### src/rtl/mips_pkg.sv
// Shared fetch-path types and constants for the MIPS front end.
package mips_pkg;

  localparam int unsigned ADDR_W  = 32;
  localparam int unsigned INSTR_W = 32;
  localparam int unsigned PC_INC  = 4;

  typedef enum logic {
    ISSUE,
    WAIT
  } fetch_state_t;

  typedef struct packed {
    logic [ADDR_W-1:0]  addr;
    logic [INSTR_W-1:0] instr;
  } fetch_entry_t;

endpackage

### src/rtl/ifetch_queue.sv
// Instruction queue: small synchronous FIFO of fetched {addr, instr} entries.
module ifetch_queue
  import mips_pkg::*;
#(
  parameter int unsigned QDEPTH = 2
) (
  input  logic                     clk,
  input  logic                     rst,
  input  logic                     push,
  input  fetch_entry_t             push_data,
  input  logic                     pop,
  input  logic                     flush,
  output logic [$clog2(QDEPTH):0]  count,
  output fetch_entry_t             head
);

  localparam int unsigned PW = $clog2(QDEPTH);
  localparam int unsigned CW = PW + 1;
  localparam logic [CW-1:0] FULL = CW'(QDEPTH);

  fetch_entry_t    mem [QDEPTH];
  logic [PW-1:0]   rd_ptr;
  logic [PW-1:0]   wr_ptr;
  logic            do_push;
  logic            do_pop;

  assign do_pop  = pop && (count != '0);
  assign do_push = push && ((count != FULL) || do_pop);

  always_ff @(posedge clk or posedge rst) begin
    if (rst) begin
      rd_ptr <= '0;
      wr_ptr <= '0;
      count  <= '0;
    end else if (flush) begin
      rd_ptr <= '0;
      wr_ptr <= '0;
      count  <= '0;
    end else begin
      if (do_push) wr_ptr <= wr_ptr + 1'b1;
      if (do_pop)  rd_ptr <= rd_ptr + 1'b1;
      unique case ({do_push, do_pop})
        2'b10:   count <= count + 1'b1;
        2'b01:   count <= count - 1'b1;
        default: count <= count;
      endcase
    end
  end

  // Storage carries no reset; count gates visibility of stale entries.
  always_ff @(posedge clk) begin
    if (do_push && !flush) mem[wr_ptr] <= push_data;
  end

  assign head = (count != '0) ? mem[rd_ptr] : '0;

endmodule

### src/rtl/ifetch_ctrl.sv
// Instruction-fetch controller: owns the PC write port, issues single
// outstanding imem reads, and queues returned words toward decode.
module ifetch_ctrl #(
  parameter int unsigned QDEPTH = 2,
  parameter int unsigned ADDR_W = 32
) (
  input  logic              CLK,
  input  logic              Reset,
  input  logic [ADDR_W-1:0] PCResult,
  output logic [ADDR_W-1:0] PC_Next,
  output logic              w_en,
  output logic              imem_req,
  output logic [ADDR_W-1:0] imem_addr,
  input  logic              imem_rvalid,
  input  logic [31:0]       imem_rdata,
  input  logic              br_taken,
  input  logic [ADDR_W-1:0] br_target,
  output logic              IF_valid,
  output logic [31:0]       IF_instr,
  output logic [ADDR_W-1:0] IF_pc,
  input  logic              IF_ready,
  output logic              misalign_err
);

  import mips_pkg::*;

  localparam int unsigned CW = $clog2(QDEPTH) + 1;
  localparam logic [CW-1:0] FULL = CW'(QDEPTH);

  fetch_state_t      state, state_nx;
  logic              kill, kill_nx;
  logic [ADDR_W-1:0] addr_q, addr_nx;
  logic              push, pop, flush;
  logic [CW-1:0]     count;
  fetch_entry_t      head;
  fetch_entry_t      push_data;

  assign push_data = '{addr: addr_q, instr: imem_rdata};

  ifetch_queue #(
    .QDEPTH (QDEPTH)
  ) u_queue (
    .clk       (CLK),
    .rst       (Reset),
    .push      (push),
    .push_data (push_data),
    .pop       (pop),
    .flush     (flush),
    .count     (count),
    .head      (head)
  );

  assign IF_valid = (count != '0);
  assign IF_instr = head.instr;
  assign IF_pc    = head.addr;

  always_ff @(posedge CLK or posedge Reset) begin
    if (Reset) begin
      state  <= ISSUE;
      kill   <= 1'b0;
      addr_q <= '0;
    end else begin
      state  <= state_nx;
      kill   <= kill_nx;
      addr_q <= addr_nx;
    end
  end

  // Outputs are combinational, so they are forced low while Reset is held.
  always_comb begin
    state_nx     = state;
    kill_nx      = kill;
    addr_nx      = addr_q;
    imem_req     = 1'b0;
    imem_addr    = '0;
    w_en         = 1'b0;
    PC_Next      = '0;
    misalign_err = 1'b0;
    push         = 1'b0;
    pop          = 1'b0;
    flush        = 1'b0;
    if (!Reset) begin
      pop = IF_valid && IF_ready;
      if (br_taken) begin
        w_en         = 1'b1;
        PC_Next      = {br_target[ADDR_W-1:2], 2'b00};
        misalign_err = (br_target[1:0] != 2'b00);
        flush        = 1'b1;
        if (state == WAIT) begin
          if (imem_rvalid) begin
            state_nx = ISSUE;
            kill_nx  = 1'b0;
          end else begin
            kill_nx  = 1'b1;
          end
        end
      end else begin
        unique case (state)
          ISSUE: begin
            if (count < FULL) begin
              imem_req  = 1'b1;
              imem_addr = PCResult;
              w_en      = 1'b1;
              PC_Next   = PCResult + ADDR_W'(PC_INC);
              addr_nx   = PCResult;
              state_nx  = WAIT;
            end
          end
          WAIT: begin
            if (imem_rvalid) begin
              push     = !kill;
              kill_nx  = 1'b0;
              state_nx = ISSUE;
            end
          end
          default: state_nx = ISSUE;
        endcase
      end
    end
  end

endmodule
### config.mk
export PLATFORM = asap7
export DESIGN_NAME = ifetch_ctrl
export DESIGN_NICKNAME = d
export VERILOG_FILES = /design/src/rtl/mips_pkg.sv /design/src/rtl/ifetch_queue.sv /design/src/rtl/ifetch_ctrl.sv
export SDC_FILE = /design/constraint.sdc
export NUM_CORES = 1
export LEC_CHECK = 0
export BUFFER_PORTS_ARGS = -buffer_cell BUFx2_ASAP7_75t_R
export CAP_MARGIN = 15
export CORE_ASPECT_RATIO = 1.75
export CORE_MARGIN = 2
export CORE_UTILIZATION = 45
export CORNER = TC
export DETAILED_ROUTE_END_ITERATION = 8
export GPL_ROUTABILITY_DRIVEN = 0
export PLACE_DENSITY = 0.69
export SKIP_CTS_REPAIR_TIMING = 1
export SYNTH_ARGS = -nofsm -noshare
export SYNTH_HDL_FRONTEND = slang
export SYNTH_SLANG_ARGS = --single-unit
### constraint.sdc
# times in ps, capacitances in fF
create_clock -name CLK -period 545 [get_ports CLK]
set_input_delay 136.25 -clock CLK [delete_from_list [all_inputs] [get_ports CLK]]
set_output_delay 136.25 -clock CLK [all_outputs]
set_load 0.5 [all_outputs]
==> impl_metrics.py, run 1 <==
metrics = {
    "finish": {
        "final_common_cell": "BUFx2",
        "multi_input_area_um2": 66.94,
        "layout_common_cells": "BUFx2 (233), INVx1 (179), OA21x2 (163), OR4x1 (129), DFFHQNx1 (128)",
        "fillers": 1578,
        "postLayoutCoreUtil_pct": 54.18,
        "diodes": 0,
        "regArea_um2": 51.73,
        "final_area_um2": 160.6,
        "nets": 1389,
        "syn_to_final_growth_pct": 17.64,
        "drive_gt1_share_pct": 42.66,
    },
    "setup_path": {
        "cp.required_ps": 409,
        "critPathKind": "input pin to primary output",
        "path_max_fanout": 13,
        "path_cells": "BUFx2, AND5x2, AND5x2, AND5x1, AO221x2, BUFx2",
        "crit_start": "PCResult[5]",
        "worstPathArrival_ps": 385,
        "rrSetupSlack_ps": 228,
        "r2r_start": "state$_DFFE_PP0N_",
        "end_kind": "primary output",
        "cp-start-kind": "input pin",
        "cp_slowest_stage_delay_ps": 66,
        "slowest_stage": "AND5x2",
    },
    "die": {
        "coreArea_um2": 296.4,
        "start_util_pct": 46.05,
        "dieArea_um2": 464.1,
        "rows": 84,
        "die_w_um": 17.17,
        "chipHeight_um": 27.04,
        "pin_count": 233,
    },
    "sta": {
        "rsz0062_at_grt": "no",
        "drv_slew": 0,
        "finClkSkew_ps": 6.273,
        "timing.hold.ws_ps": 61.29,
        "setup_violations": 0,
        "slew_headroom_pct": 41.82,
        "period_needed_ps": 521.1,
        "fmax_mhz": 1919,
        "setup_tns_ps": 0,
        "max_slew.worst_pin.slew_ps": 186.2,
        "finalHoldViolCount": 0,
        "finalCritPeriodShare_pct": 95.62,
    },
    "route": {
        "drtAntennaViolNets": 0,
        "wl_um": 3473,
        "dr.pass1.iters": 4,
        "via_per_inst": 7.385,
        "drt_iter0_drc": 187,
        "post_drt_wl_per_cell_um": 2.364,
        "drc": 0,
        "vias": 10850,
    },
    "logic_synthesis": {
        "avgSynthCellArea_um2": 0.1249,
        "yosysWarnings": 1,
        "netlist_instances": 1093,
        "ys_ff_latch": 166,
        "synth_cell_types": 37,
        "synth_area_um2": 136.5,
        "yosysSeqAreaShare_pct": 37.90,
    },
    "global_route": {
        "grt_max_degree": 88,
        "grt_usage_pct": 8.834,
        "grt_remaining_overflow": 0,
        "grt_pass1_wl_um": 5360,
        "grt_pass1_vias": 10030,
    },
    "pwr": {
        "p_leak_nw": 142.8,
        "power_density_nw_per_um2": 9416,
        "power_mw": 1.512,
        "peakVddDrop_v": 0.002881,
    },
    "place": {
        "io_buffer_count": 232,
        "placed_area_um2": 152.2,
        "place_hpwl_um": 2399,
    },
    "clocking": {
        "cts_sinks": 166,
        "clk_latency_ps": 81,
        "clockBufferDepth": 2,
        "numCtsBuffers": 17,
        "cts_tree": "built",
        "htree_levels": 4,
        "root_buffer": "BUFx8",
        "clk_pin_slew_worst_paths_ps": 13,
    },
    "hold_path": {
        "hold_class": "flip-flop to flip-flop",
        "worstHoldStart": "addr_q[2]$_DFFE_PP0P_",
    },
    "run_status": {
        "status": "finished clean",
    },
    "run": {
        "max-cap-violations": 0,
    },
}
[stage by stage]
stage / std cells / setup WS [ps]
floorplan: 1130 / 90.00
global placement: 1437 / 30.31
detailed placement: 1437 / 27.09
CTS: 1469 / 26.82
global route: 1469 / 19.99
finish: 1469 / 23.88
[synth_stat cells, drive strengths merged]
master | number | share of area, %
AND3 | 42 | 2.8
NOR3 | 2 | 0.33
OR4 | 129 | 9.6
DFFHQN | 128 | 27
OR2 | 1 | 0.064
TIEHI | 1 | 0.032
INV | 181 | 5.8
AND2 | 9 | 0.58
AO32 | 20 | 1.7
XNOR2 | 4 | 0.47
AO21 | 36 | 2.3
OA31 | 1 | 0.16
NAND3 | 8 | 0.94
OA211 | 65 | 5.6
NAND2 | 77 | 4.9
AO221 | 12 | 1.3
AND4 | 22 | 1.6
OR3 | 2 | 0.13
OA21 | 163 | 12
AOI21 | 1 | 0.085
DFFASRHQN | 38 | 11
BUF | 114 | 7.2
OAI21 | 1 | 0.085
AND5 | 17 | 2.0
NOR2 | 4 | 0.26
XOR2 | 13 | 1.5
AO211 | 2 | 0.34
[registers in the layout, summed over array words and instances (netlist names)]
name and count:
addr_q 32, kill 1, state 1, u_queue.count 2, u_queue.mem 128, u_queue.rd_ptr 1, u_queue.wr_ptr 1
[path summary, 6_finish.rpt]
kind	end	depth (start not counted)
setup reg to reg	u_queue.mem[0][8]$_DFFE_PP_	4
hold reg to reg	addr_q[2]$_DFFE_PP0P_	1
setup / recovery	PC_Next[23]	6
hold / removal	addr_q[2]$_DFFE_PP0P_	1
max in group asynchronous	addr_q[0]$_DFFE_PP0P_	3
min in group asynchronous	addr_q[14]$_DFFE_PP0P_	3
[critical path: cells and delay by family]
family / cells / cell delay [ps]
buf+inv: 2 / 40
compound gates: 1 / 24
simple gates: 3 / 178
[power by group]
group	internal, mW	total [mW]	switching [mW]	leakage [nW]
sequential	0.579	0.645	0.0665	35.8
clock	0.305	0.463	0.158	12.7
combinational	0.221	0.404	0.183	94.3
total	1.10	1.51	0.407	143
[layer usage]
metal,wire length (um),GRT usage [%],vias to the layer above
M1,-,-,4184
M2,1273,18.33,5864
M3,1612,17.04,698
M4,481,5.425,99
M5,100,2.399,2
M6,2,0.05265,2
M7,2,0.06039,-
[layout make-up]
class	count	area share [%]
Multi-Input combinational cell	631	41.69
Sequential cell	166	32.22
Timing Repair Buffer	253	11.82
Inverter	181	4.958
Clock buffer	26	4.785
Tap cell	168	3.051
Tie cell	38	1.035
Clock inverter	6	0.4449
[cell families after synthesis]
family                 after synthesis  synth area share (%)
buffers and inverters              295                 13.03
AO/OA/AOI/OAI                      301                 23.77
XOR/XNOR                            17                 2.008
flip-flops                         166                 37.90
other                                1               0.03204
AND/OR/NAND/NOR                    313                 23.26
No activity file was read; power rests on OpenSTA's default activity.
==> inputs of run 2 (changes only) <==
--- a/config.mk
+++ b/config.mk
@@ -9,11 +9,11 @@
 export CAP_MARGIN = 15
 export CORE_ASPECT_RATIO = 1.75
 export CORE_MARGIN = 2
-export CORE_UTILIZATION = 45
+export CORE_UTILIZATION = 46
 export CORNER = TC
 export DETAILED_ROUTE_END_ITERATION = 8
 export GPL_ROUTABILITY_DRIVEN = 0
-export PLACE_DENSITY = 0.69
+export PLACE_DENSITY = 0.7
 export SKIP_CTS_REPAIR_TIMING = 1
 export SYNTH_ARGS = -nofsm -noshare
 export SYNTH_HDL_FRONTEND = slang
==> impl_metrics.py, run 2 (synthesized netlist as in run 1, its figures left out) <==
metrics = {
    "setup_path": {
        "r2r_start": "u_queue.count[1]$_DFFE_PP0P_",
        "rrSetupSlack_ps": 211,
        "end_kind": "primary output",
        "cp_slowest_stage_delay_ps": 65,
        "path_buf_inv": 2,
        "path_max_fanout": 13,
        "worstPathArrival_ps": 383,
        "cp-start-kind": "input pin",
        "path_cells": "BUFx2, AND5x2, AND5x2, AND5x1, AO221x2, BUFx2",
        "critPathKind": "input pin to primary output",
        "critPathTopFamily": "simple AND/OR/NAND/NOR gates",
        "crit_cells": 6,
        "crit_start": "PCResult[5]",
        "reg2reg_depth": 5,
        "crit_end": "PC_Next[23]",
        "r2r-end": "u_queue.mem[1][8]$_DFFE_PP_",
        "cp.required_ps": 409,
        "slowest_stage": "AND5x2",
    },
    "sta": {
        "setup_tns_ps": 0,
        "finalHoldViolCount": 0,
        "finClkSkew_ps": 6.187,
        "setup_violations": 0,
        "rsz0062_at_grt": "no",
        "finalCritPeriodShare_pct": 95.27,
        "max_slew.worst_pin.slew_ps": 205.8,
        "period_needed_ps": 519.2,
        "timing.hold.ws_ps": 59.65,
        "fmax_mhz": 1926,
        "drv_slew": 0,
        "slew_headroom_pct": 35.70,
    },
    "clocking": {
        "cts_tree": "built",
        "cts_sinks": 166,
        "clockBufferDepth": 2,
        "clk_pin_slew_worst_paths_ps": 13,
        "root_buffer": "BUFx8",
        "numCtsBuffers": 17,
        "clk_latency_ps": 79,
        "htree_levels": 4,
    },
    "die": {
        "coreArea_um2": 290.4,
        "start_util_pct": 47.00,
        "rows": 83,
        "die_w_um": 17.02,
        "dieArea_um2": 455.9,
        "pin_count": 233,
        "chipHeight_um": 26.79,
    },
    "global_route": {
        "grt_usage_pct": 8.981,
        "grt_max_degree": 83,
        "grt_pass1_vias": 9796,
        "grt_pass1_wl_um": 5256,
        "grt_remaining_overflow": 0,
    },
    "pwr": {
        "power_density_nw_per_um2": 9259,
        "peakVddDrop_v": 0.003449,
        "power_mw": 1.479,
        "p_leak_nw": 141.3,
    },
    "place": {
        "dp.cells": 1434,
        "place_hpwl_um": 2389,
        "io_buffer_count": 232,
    },
    "route": {
        "wl_um": 3452,
        "vias": 10680,
        "dr.pass1.iters": 4,
        "drtAntennaViolNets": 0,
        "drt_iter0_drc": 233,
        "via_per_inst": 7.285,
        "post_drt_wl_per_cell_um": 2.355,
        "drc": 0,
    },
    "finish": {
        "final_common_cell": "BUFx2",
        "regMostFlops": "u_queue.mem",
        "layout_common_cells": "BUFx2 (232), INVx1 (179), OA21x2 (163), OR4x1 (129), DFFHQNx1 (128)",
        "drive_gt1_share_pct": 42.62,
        "nets": 1388,
        "largest_reg_flops": 128,
        "postLayoutCoreUtil_pct": 54.99,
        "reg.largest.list": "u_queue.mem: 128 flops, addr_q: 32 flops, u_queue.count: 2 flops",
        "syn_to_final_growth_pct": 17.00,
        "diodes": 0,
        "final_cells": 1466,
    },
    "run": {
        "max-cap-violations": 0,
    },
    "hold_path": {
        "hold_class": "flip-flop to flip-flop",
        "worstHoldStart": "addr_q[2]$_DFFE_PP0P_",
    },
    "run_status": {
        "status": "finished clean",
    },
}
## run 2: cell types whose count changed in the layout (fill, tap and decap cells not counted), sizes merged
cell / change
BUF: -4
INV: +3
## run 2: area by class of cell
type	count	area (um2)
fill	1560	130.7
multi-input combinational	631	66.94
sequential	166	51.73
timing repair buffer	252	18.84
inverter	181	7.961
clock buffer	23	6.809
tap	166	4.841
tie	38	1.662
clock inverter	9	0.9331
## run 2: how the worst min path moves through the flow
stage,end,slack (ps),depth (start not counted)
finish,addr_q[2]$_DFFE_PP0P_,60,1
global route,addr_q[2]$_DFFE_PP0P_,61,1
CTS,addr_q[2]$_DFFE_PP0P_,60,1
detailed placement,addr_q[2]$_DFFE_PP0P_,60,1
global placement,addr_q[2]$_DFFE_PP0P_,61,1
floorplan,addr_q[2]$_DFFE_PP0P_,56,1
## run 2: routing by layer
metal  vias up  GRT usage (%)  wire length [um]
M7           -              0                 0
M6           0              0                 0
M5           0          2.201                81
M4          89          5.740               491
M3         626          17.26              1596
M2        5784          18.96              1282
M1        4181              -                 -
## run 2: metrics by stage
stage	area, um2	setup WS, ps
after floorplan	138.1	90.00
after global placement	152.0	29.89
after detailed placement	152.0	28.62
after CTS	159.7	28.49
after global routing	159.7	22.28
final	159.7	25.77
## run 2: worst register-to-register path, delay by kind of cell (launching register included)
family	cells	stage delay [ps]
AOI/OAI and AO/OA	2	71
buffers and inverters	2	93
DFF	1	81
and+or+nand+nor	1	81
## run 2: power by group
group / internal [mW] / total (mW) / switching [mW]
combinational: 0.221 / 0.404 / 0.183
sequential: 0.579 / 0.645 / 0.0661
clock: 0.272 / 0.430 / 0.158
